File: config.mk
export PLATFORM = asap7
export DESIGN_NAME = tt_um_unload
export DESIGN_NICKNAME = d
export VERILOG_FILES = /design/src/rtl/tt_ternary_pkg.sv /design/src/rtl/tt_unload_beat_mux.sv /design/src/rtl/tt_um_unload.sv
export SDC_FILE = /design/constraint.sdc
export NUM_CORES = 1
export LEC_CHECK = 0
export ABC_AREA = 1
export BUFFER_PORTS_ARGS = -buffer_cell BUFx2_ASAP7_75t_R
export CORE_MARGIN = 1
export CORE_UTILIZATION = 50
export CORNER = TC
export DETAILED_ROUTE_END_ITERATION = 10
export GPL_TIMING_DRIVEN = 0
export PLACE_DENSITY = 0.9
export SYNTH_ARGS = -nofsm -noshare
export SYNTH_HDL_FRONTEND = slang
export SYNTH_HIERARCHICAL = 1
export SYNTH_MINIMUM_KEEP_SIZE = 0
export SYNTH_SLANG_ARGS = --single-unit
File: constraint.sdc
# times in ps, capacitances in fF
create_clock -name clk -period 780 [get_ports clk]
set_clock_uncertainty 20 [all_clocks]
set_input_delay 117 -clock clk [delete_from_list [all_inputs] [get_ports clk]]
set_output_delay 117 -clock clk [all_outputs]
set_load 5 [all_outputs]
File: src/rtl/tt_ternary_pkg.sv
// Shared ternary-array definitions for the weight loader and unloader.
// Holds array size defaults, weight encoding and the unload state enum.
package tt_ternary_pkg;

    // Default array geometry: rows per column and number of columns.
    localparam int DEF_MAX_IN_LEN  = 16;
    localparam int DEF_MAX_OUT_LEN = 8;

    // Width of one output beat (one bit per row).
    localparam int OUT_W = 16;

    // One ternary weight as stored in the array.
    typedef logic signed [1:0] tern_t;

    // Weight codes as held in the array.
    localparam tern_t TERN_ZERO = 2'b00;
    localparam tern_t TERN_POS  = 2'b01;
    localparam tern_t TERN_NEG  = 2'b10;

    // Unload sequencer states.
    typedef enum logic [1:0] {
        ST_IDLE,
        ST_MSB,
        ST_LSB,
        ST_DONE
    } unload_state_e;

    // Pick the bit of a weight shown in the given phase (0 = MSB, 1 = LSB).
    function automatic logic tern_bit(tern_t w, logic phase);
        return phase ? w[0] : w[1];
    endfunction

endpackage

File: src/rtl/tt_unload_beat_mux.sv
// Combinational beat builder: column select, phase bit select, row mask.
// Rows above the last requested row read as zero.
module tt_unload_beat_mux
    import tt_ternary_pkg::*;
#(
    parameter int MAX_IN_LEN  = DEF_MAX_IN_LEN,
    parameter int MAX_OUT_LEN = DEF_MAX_OUT_LEN
) (
    input  tern_t [MAX_IN_LEN-1:0][MAX_OUT_LEN-1:0] weights,
    input  logic  [2:0]                             col,
    input  logic                                    phase,
    input  logic  [3:0]                             last_row,
    output logic  [OUT_W-1:0]                       beat
);

    localparam int ROWS = (MAX_IN_LEN < OUT_W) ? MAX_IN_LEN : OUT_W;

    // Gather one bit of the selected column from every enabled row.
    always_comb begin
        beat = '0;
        for (int i = 0; i < ROWS; i++) begin
            if ((i <= int'(last_row)) && (int'(col) < MAX_OUT_LEN)) begin
                beat[i] = tern_bit(weights[i][col], phase);
            end
        end
    end

endmodule

File: src/rtl/tt_um_unload.sv
// Ternary weight array unloader: streams MSB/LSB beats per column.
// Define UNLOAD_PARITY_EN to add a registered parity output uo_parity.
module tt_um_unload
    import tt_ternary_pkg::*;
#(
    parameter int MAX_IN_LEN  = DEF_MAX_IN_LEN,
    parameter int MAX_OUT_LEN = DEF_MAX_OUT_LEN
) (
    input  logic                                    clk,
    input  logic                                    rst_n,
    input  logic                                    ena,
    input  logic  [6:0]                             ui_param,
    input  tern_t [MAX_IN_LEN-1:0][MAX_OUT_LEN-1:0] ui_weights,
    input  logic                                    ui_ready,
    output logic  [OUT_W-1:0]                       uo_output,
    output logic                                    uo_valid,
    output logic                                    uo_phase,
`ifdef UNLOAD_PARITY_EN
    output logic                                    uo_done,
    output logic                                    uo_parity
`else
    output logic                                    uo_done
`endif
);

    unload_state_e    state_q, state_d;
    logic [2:0]       count_q, count_d;
    logic [3:0]       row_q, row_d;
    logic [2:0]       col_last_q, col_last_d;
    logic             ena_q;
    logic [OUT_W-1:0] out_q, out_d;
    logic             valid_q, valid_d;
    logic             phase_q, phase_d;
    logic             done_q, done_d;
    logic             beat_load;
    logic             accept;
    logic [OUT_W-1:0] beat;

    assign accept = valid_q & ui_ready;

    // Beat for the state being entered, built from next-cycle selectors.
    tt_unload_beat_mux #(
        .MAX_IN_LEN (MAX_IN_LEN),
        .MAX_OUT_LEN(MAX_OUT_LEN)
    ) u_mux (
        .weights (ui_weights),
        .col     (count_d),
        .phase   (state_d == ST_LSB),
        .last_row(row_d),
        .beat    (beat)
    );

    // Next-state and output control; ena low aborts any active dump.
    always_comb begin
        state_d    = state_q;
        count_d    = count_q;
        row_d      = row_q;
        col_last_d = col_last_q;
        valid_d    = valid_q;
        phase_d    = phase_q;
        done_d     = 1'b0;
        beat_load  = 1'b0;
        unique case (state_q)
            ST_IDLE: begin
                valid_d = 1'b0;
                phase_d = 1'b0;
                if (ena && !ena_q) begin
                    row_d      = ui_param[6:3];
                    col_last_d = ui_param[2:0];
                    count_d    = '0;
                    state_d    = ST_MSB;
                    valid_d    = 1'b1;
                    beat_load  = 1'b1;
                end
            end
            ST_MSB: begin
                if (!ena) begin
                    state_d = ST_IDLE;
                    valid_d = 1'b0;
                    phase_d = 1'b0;
                    count_d = '0;
                end else if (accept) begin
                    state_d   = ST_LSB;
                    phase_d   = 1'b1;
                    beat_load = 1'b1;
                end
            end
            ST_LSB: begin
                if (!ena) begin
                    state_d = ST_IDLE;
                    valid_d = 1'b0;
                    phase_d = 1'b0;
                    count_d = '0;
                end else if (accept) begin
                    if (count_q < col_last_q) begin
                        count_d   = count_q + 3'd1;
                        state_d   = ST_MSB;
                        phase_d   = 1'b0;
                        beat_load = 1'b1;
                    end else begin
                        state_d = ST_DONE;
                        valid_d = 1'b0;
                        phase_d = 1'b0;
                        done_d  = 1'b1;
                    end
                end
            end
            ST_DONE: begin
                state_d = ST_IDLE;
                valid_d = 1'b0;
                count_d = '0;
            end
            default: begin
                state_d = ST_IDLE;
                valid_d = 1'b0;
                phase_d = 1'b0;
            end
        endcase
    end

    // Output data: load a new beat, hold under backpressure, else zero.
    always_comb begin
        out_d = '0;
        if (valid_d) begin
            out_d = beat_load ? beat : out_q;
        end
    end

    // State, counters, latched dump shape and registered outputs.
    always_ff @(posedge clk or negedge rst_n) begin
        if (!rst_n) begin
            state_q    <= ST_IDLE;
            count_q    <= '0;
            row_q      <= '0;
            col_last_q <= '0;
            ena_q      <= 1'b0;
            out_q      <= '0;
            valid_q    <= 1'b0;
            phase_q    <= 1'b0;
            done_q     <= 1'b0;
        end else begin
            state_q    <= state_d;
            count_q    <= count_d;
            row_q      <= row_d;
            col_last_q <= col_last_d;
            ena_q      <= ena;
            out_q      <= out_d;
            valid_q    <= valid_d;
            phase_q    <= phase_d;
            done_q     <= done_d;
        end
    end

    assign uo_output = out_q;
    assign uo_valid  = valid_q;
    assign uo_phase  = phase_q;
    assign uo_done   = done_q;

`ifdef UNLOAD_PARITY_EN
    logic parity_q;

    // Parity tracks the beat register; zero whenever no beat is held.
    always_ff @(posedge clk or negedge rst_n) begin
        if (!rst_n) begin
            parity_q <= 1'b0;
        end else begin
            parity_q <= ^out_d;
        end
    end

    assign uo_parity = parity_q;
`endif

endmodule
# After elaboration in Yosys (flattened, before gate mapping)
# Cells that the tools add are included.
[classes]
n_addsub = 1
n_lt_le_gt_ge = 17
n_eq_ne = 7
muxes = 101
n_bitwise = 1
n_reduce_logical = 6
[op_table]
columns = ["cell", "count"]
rows = [
  ["2-bit binary-select mux with 3-bit select", 16],
  ["1-bit two-way mux", 49],
  ["2-bit two-way mux", 22],
  ["4-bit less-or-equal comparator (first input constant)", 8],
  ["16-bit two-way mux", 2],
  ["3-bit by 4-bit less-or-equal comparator with 1-bit output (first input constant)", 4],
  ["3-bit two-way mux", 5],
  ["3-bit one-hot mux with 4 select lines", 1],
  ["2-bit by 4-bit less-or-equal comparator with 1-bit output (first input constant)", 2],
  ["4-bit two-way mux", 2],
  ["2-bit one-hot mux with 4 select lines", 1],
  ["2-bit equality test (second input constant)", 3],
  ["3-bit inequality test (second input constant)", 2],
  ["1-bit one-hot mux with 3 select lines", 2],
  ["1-bit by 4-bit less-or-equal comparator with 1-bit output (first input constant)", 1],
  ["3-bit by 4-bit < comparator with 1-bit output (second input constant)", 1],
  ["1-bit one-hot mux with 4 select lines", 1],
  ["3-bit by 1-bit adder with 3-bit output (second input constant)", 1],
  ["3-bit < comparator", 1],
  ["3-bit AND reduction", 1],
  ["3-bit nonzero test", 1],
  ["2-bit by 1-bit equality test with 1-bit output (second input constant)", 1],
  ["2-bit zero test", 1],
  ["2-bit by 1-bit inequality test with 1-bit output (second input constant)", 1],
  ["4 further kinds", 4],
]
[word_totals]
ff_bits = 32
input_bits = 267
output_inout_bits = 19
wordCells = 142

# Longest topological paths before layout
[depth]
ltp_word = 11
depth_mapped = 18
ltp_nobuf = 15

# Modules after synthesis
# The synthesis kept the hierarchy.
[modules_own_cells]
columns = ["module", "instances", "cells_per_inst", "area_each_um2", "seq_area_each_um2"]
rows = [
  ["tt_unload_beat_mux", 1, 571, 57.008, 0.000],
  ["tt_um_unload", 1, 188, 28.169, 12.131],
]

# Worst setup path before layout
# OpenSTA, ideal clock, no wires.
[synth_path]
path_type = "input -> register"
start = "input ui_ready"
end = "register out_q[8], in the netlist uo_output[8]"
setup_ps = 24.4
arrival_ps = 394.4
required_time_ps = 735.6
slack_ps = 341.2
path_stages = 14
path_buffers = 2
path_cell_list = "INVx2 NOR2x2 INVx1 AND2x2 OR3x1 AOI21x1 BUFx4f INVx2 BUFx5 AOI21x1 NAND2x1 AOI21x1 OAI21x1 OAI21x1"
[synth_between]
elab_cells_between_ends = 25
cone_classes = "eq/ne: 2; mux: 22; bitwise: 1"
[synth_lines]
columns = ["element", "line", "rtl"]
rows = [
  ["from (decl)", "tt_um_unload.sv:14", "input logic ui_ready,"],
  ["1-bit bitwise AND (*)", "tt_um_unload.sv:39", "assign accept = valid_q & ui_ready;"],
  ["2-bit two-way mux, on equally long branches", "tt_um_unload.sv:94, tt_um_unload.sv:82", ""],
  ["2-bit two-way mux, on equally long branches", "tt_um_unload.sv:89, tt_um_unload.sv:77", ""],
  ["2-bit one-hot mux with 4 select lines (*)", "tt_um_unload.sv:63", "unique case (state_q)"],
  ["net state_d[0]", "tt_um_unload.sv:26", "unload_state_e state_q, state_d;"],
  ["2-bit equality test (*)", "tt_um_unload.sv:48", ".phase (state_d == ST_LSB),"],
  ["1-bit two-way mux (*)", "tt_ternary_pkg.sv:30", "return phase ? w[0] : w[1];"],
  ["1-bit two-way mux (*)", "tt_unload_beat_mux.sv:22", "if ((i <= int'(last_row)) && (int'(col) < MAX_OUT_LEN)) begin"],
  ["net beat[8]", "tt_um_unload.sv:37", "logic [OUT_W-1:0] beat;"],
  ["16-bit two-way mux (*)", "tt_um_unload.sv:125", "out_d = beat_load ? beat : out_q;"],
  ["16-bit two-way mux (*)", "tt_um_unload.sv:124", "if (valid_d) begin"],
  ["to (signal assigned)", "tt_um_unload.sv:147", "out_q <= out_d;"],
  ["to (decl)", "tt_um_unload.sv:31", "logic [OUT_W-1:0] out_q, out_d;"],
]
# The timed path passes the listed nets; every way through them passes the cells marked *. The select of a mux whose other input is x is not followed.
# A chain may end at the register's enable or synchronous reset.

# Worst setup path after layout
[layout_path]
start = "register state_q[0]"
end = "register out_q[14], in the netlist uo_output[14]"
[layout_between]
elab_chain_len = 8
elab_cells_between_ends = 23
cone_classes = "order compare: 1; eq/ne: 5; mux: 16; reduce/logical: 1"
[layout_rtl]
columns = ["element", "line", "rtl"]
rows = [
  ["from (decl)", "tt_um_unload.sv:26", ""],
  ["from (signal assigned)", "tt_um_unload.sv:142", "state_q <= state_d;"],
  ["2-bit two-way mux, on equally long branches", "tt_um_unload.sv:94, tt_um_unload.sv:82", ""],
  ["2-bit two-way mux, on equally long branches", "tt_um_unload.sv:89, tt_um_unload.sv:77", ""],
  ["2-bit one-hot mux with 4 select lines (*)", "tt_um_unload.sv:63", ""],
  ["net state_d[0]", "tt_um_unload.sv:26", ""],
  ["2-bit equality test (*)", "tt_um_unload.sv:48", ""],
  ["1-bit two-way mux (*)", "tt_ternary_pkg.sv:30", ""],
  ["1-bit two-way mux (*)", "tt_unload_beat_mux.sv:22", ""],
  ["net beat[14]", "tt_um_unload.sv:37", ""],
  ["16-bit two-way mux (*)", "tt_um_unload.sv:125", ""],
  ["16-bit two-way mux (*)", "tt_um_unload.sv:124", ""],
]
# Marked as above.

==> summary.txt <==
Setup path
  • Critical Path AT: 468 ps
  • Setup CP Type: register to register
  • Reg2reg setup slack: 327 ps
  • CP Capture Type: register
  • R2r startpoint: state_q[0]
  • WP data required: 796 ps
  • Crit-path cells: NAND2x2 > NOR2x2 > AND2x2 > OR3x1 > AOI21x1 > BUFx4f > INVx2 > BUFx5 > AOI21x1 > NAND2x1 > AOI21x1 > OAI21x1 > OAI21x1
  • Most common cell on crit path: AOI21x1
  • CP Max Fanout: 10
  • CP max stage delay: 82 ps
  • Startpoint types: register
  • R2R depth: 13
  • Reg2reg end: uo_output[14]
  • Slowest stage cell, crit path: DFFASRHQNx1

Timing
  • Setup TNS: 0 ps
  • Fin crit period: 453 ps
  • FMAX: 2210 MHz
  • Finish-stage setup viols: 0
  • Slew Limit Fails: 0
  • Slew @ Worst Pin: 137 ps
  • Slew headroom: 0.571
  • Period utilisation layout: 0.580
  • Unrepaired setup endpoints after global routing: no
  • Hold Slack: 37.0 ps
  • Final WS setup: 327 ps
  • Final Hold Fails: 0

Min path
  • Hold EP: uo_phase
  • Worst hold path type: register to register
  • Hold Path Stages: 1
  • Min-Delay Startpoint: uo_phase

Detailed routing
  • M2 WL: 801 um
  • Average routed wire per standard cell: 2.24 um
  • Routed wl M4: 405 um
  • DRT Pass-1 Iters: 3
  • Highest metal layer with signal wires: M5
  • Post-route DRC: 0
  • Initial DRC Count: 142
  • Vias: 7978
  • Drt total wl: 2640 um
  • M3 Wirelength: 1200 um
  • Routed Antenna Nets: 0
  • Vias per std cell: 6.77

Floorplanning
  • Core area: 169 um2
  • FP Rows: 48
  • Initial Util: 0.505
  • Die Ht: 15.1 um
  • Die area: 227 um2
  • Die width: 15.1 um
  • I/O Pins: 286

Placement
  • IO buf count: 285
  • Gpl congestion: 0.597
  • DP Worst Slack: 277 ps
  • Dpl hpwl: 2320 um
  • # placed instances: 1171

Clock tree
  • Root Buffer: BUFx4
  • Worst-Skew Late Latency: 55 ps
  • Sink Count: 32
  • CTS H-tree depth: 2
  • Clock transition at path regs: 19 ps
  • Post-CTS setup buffers: 0
  • CTS tree: done
  • Clk buf depth: 2
  • # hold bufs at CTS: 0
  • CTS Buf Count: 5
  • Post-CTS sizing: 0

Layout
  • Fillers: 949
  • Post-Layout Cell Count: 1178
  • Share of layout cells above drive strength 1: 0.473
  • ANT cells: 0
  • Area Growth Syn to Fin: 30.3%
  • Nets@finish: 1349

Power
  • Leak: 110 nW
  • Maximum VDD drop: 977 uV
  • Final Power: 0.162 mW
  • PwrDens: 1460 nW/um2

Yosys
  • Synth warnings: 33
  • Register area share after synthesis: 0.142
  • Commonest cells post-synth: OAI21x1, AOI21x1, NAND2x1
  • Cell count after synthesis: 759
  • Async SR Flop Fraction: 1.00
  • Area leader, netlist: OAI21x1
  • Area contributors post-synth: OAI21x1, DFFASRHQNx1, AOI21x1, NAND2x1, OA21x2
  • Synth top area share: 0.177
  • Netlist Area Pre-Place: 85.2 um2
  • Main synth FF type: DFFASRHQNx1
  • #FFs+latches synth: 32
  • Yosys cell types: 32
  • Syn_area_per_cell: 0.112 um2
  • Most frequent cell after synthesis: OAI21x1

Global routing
  • First-pass GRT wire length: 3960 um
  • Vias in the first global route: 7757
  • Congestion Overflow GR: 0
  • GRT Total Usage: 0.140
  • Largest net degree at the start of global routing: 33

Run
  • Max-cap violation count: 0

Outcome
  • Run status: completed
[kinds of logic (layout without fill, tap and decap cells)]
| group | Yosys count | in the layout | share of synthesized area |
|---|---|---|---|
| AOI/OAI and AO/OA | 338 | 338 | 0.440 |
| DFF | 32 | 32 | 0.142 |
| and+or+nand+nor | 248 | 248 | 0.275 |
| other | 1 | 32 | 0.000514 |
| buffers and inverters | 140 | 432 | 0.141 |
[report_power, final]
part           internal (mW)  switching, mW  leakage [nW]
clock network         0.0201         0.0153          1.07
registers             0.0371        0.00318          4.84
logic                 0.0411         0.0455           104
total                 0.0982         0.0640           110
[worst max-delay path by stage]
stage	to	slack [ps]	startpoint
after floorplan	uo_output[8]	341	ui_ready
after detailed placement	uo_output[14]	277	ui_ready
after CTS	uo_output[14]	331	state_q[0]
after global routing	uo_output[14]	312	state_q[0]
after global placement	uo_output[13]	281	ena
final	uo_output[14]	327	state_q[0]
[worst max-delay path: cells and delay by family, from the launching register on]
kind / cells / cell delay [ps]
AND/OR/NAND/NOR: 5 / 131
buffers and inverters: 3 / 102
AO/OA/AOI/OAI: 5 / 88
flip-flops: 1 / 82
[placed cells by master, fill, tap and decap left out, types with 2 or more instances in the layout]
cell type	n
NAND2x1	91
INVx3	3
NOR3x1	2
INVx1	67
OR2x2	33
NAND2x2	3
DFFASRHQNx1	32
NOR2x1	63
AO21x1	29
INVx2	6
BUFx8	2
BUFx12f	10
OAI21x1	129
OA21x2	77
NAND3x1	17
OR3x1	3
TIEHIx1	32
BUFx6f	11
BUFx3	6
BUFx4	8
BUFx5	3
AOI21x1	101
BUFx2	296
AND2x2	30
BUFx4f	19
NOR2x2	2
[cell type report]
class	count	area [um2]	area share
multi-input cells	586	61.0	0.549
repair buffers	285	20.8	0.187
flip-flops and latches	32	12.1	0.109
plain buffers	63	8.43	0.0759
inverters	77	3.60	0.0325
well taps	96	2.80	0.0252
tie cells	32	1.40	0.0126
clock buffers	7	0.860	0.00775
[metal layers]
layer / global-route usage / vias to the layer above
M5: 0.0699 / 0
M1: - / 3115
M2: 0.280 / 4017
M4: 0.0666 / 179
M3: 0.272 / 667
M6: 0 / 0
M7: 0 / -
[stage by stage]
stage,utilization,instance area [um2]
after floorplan,-,86.5
after global placement,0.653,110
after detailed placement,0.653,110
after CTS,0.658,111
after global routing,0.658,111
final,0.658,111
[state kept, by name, indices dropped and copies added (netlist names)]
signal      count
uo_output      16
row_q           4
col_last_q      3
count_q         3
state_q         2
ena_q           1
uo_done         1
uo_phase        1
uo_valid        1
Power figures use the tool's default switching activity.
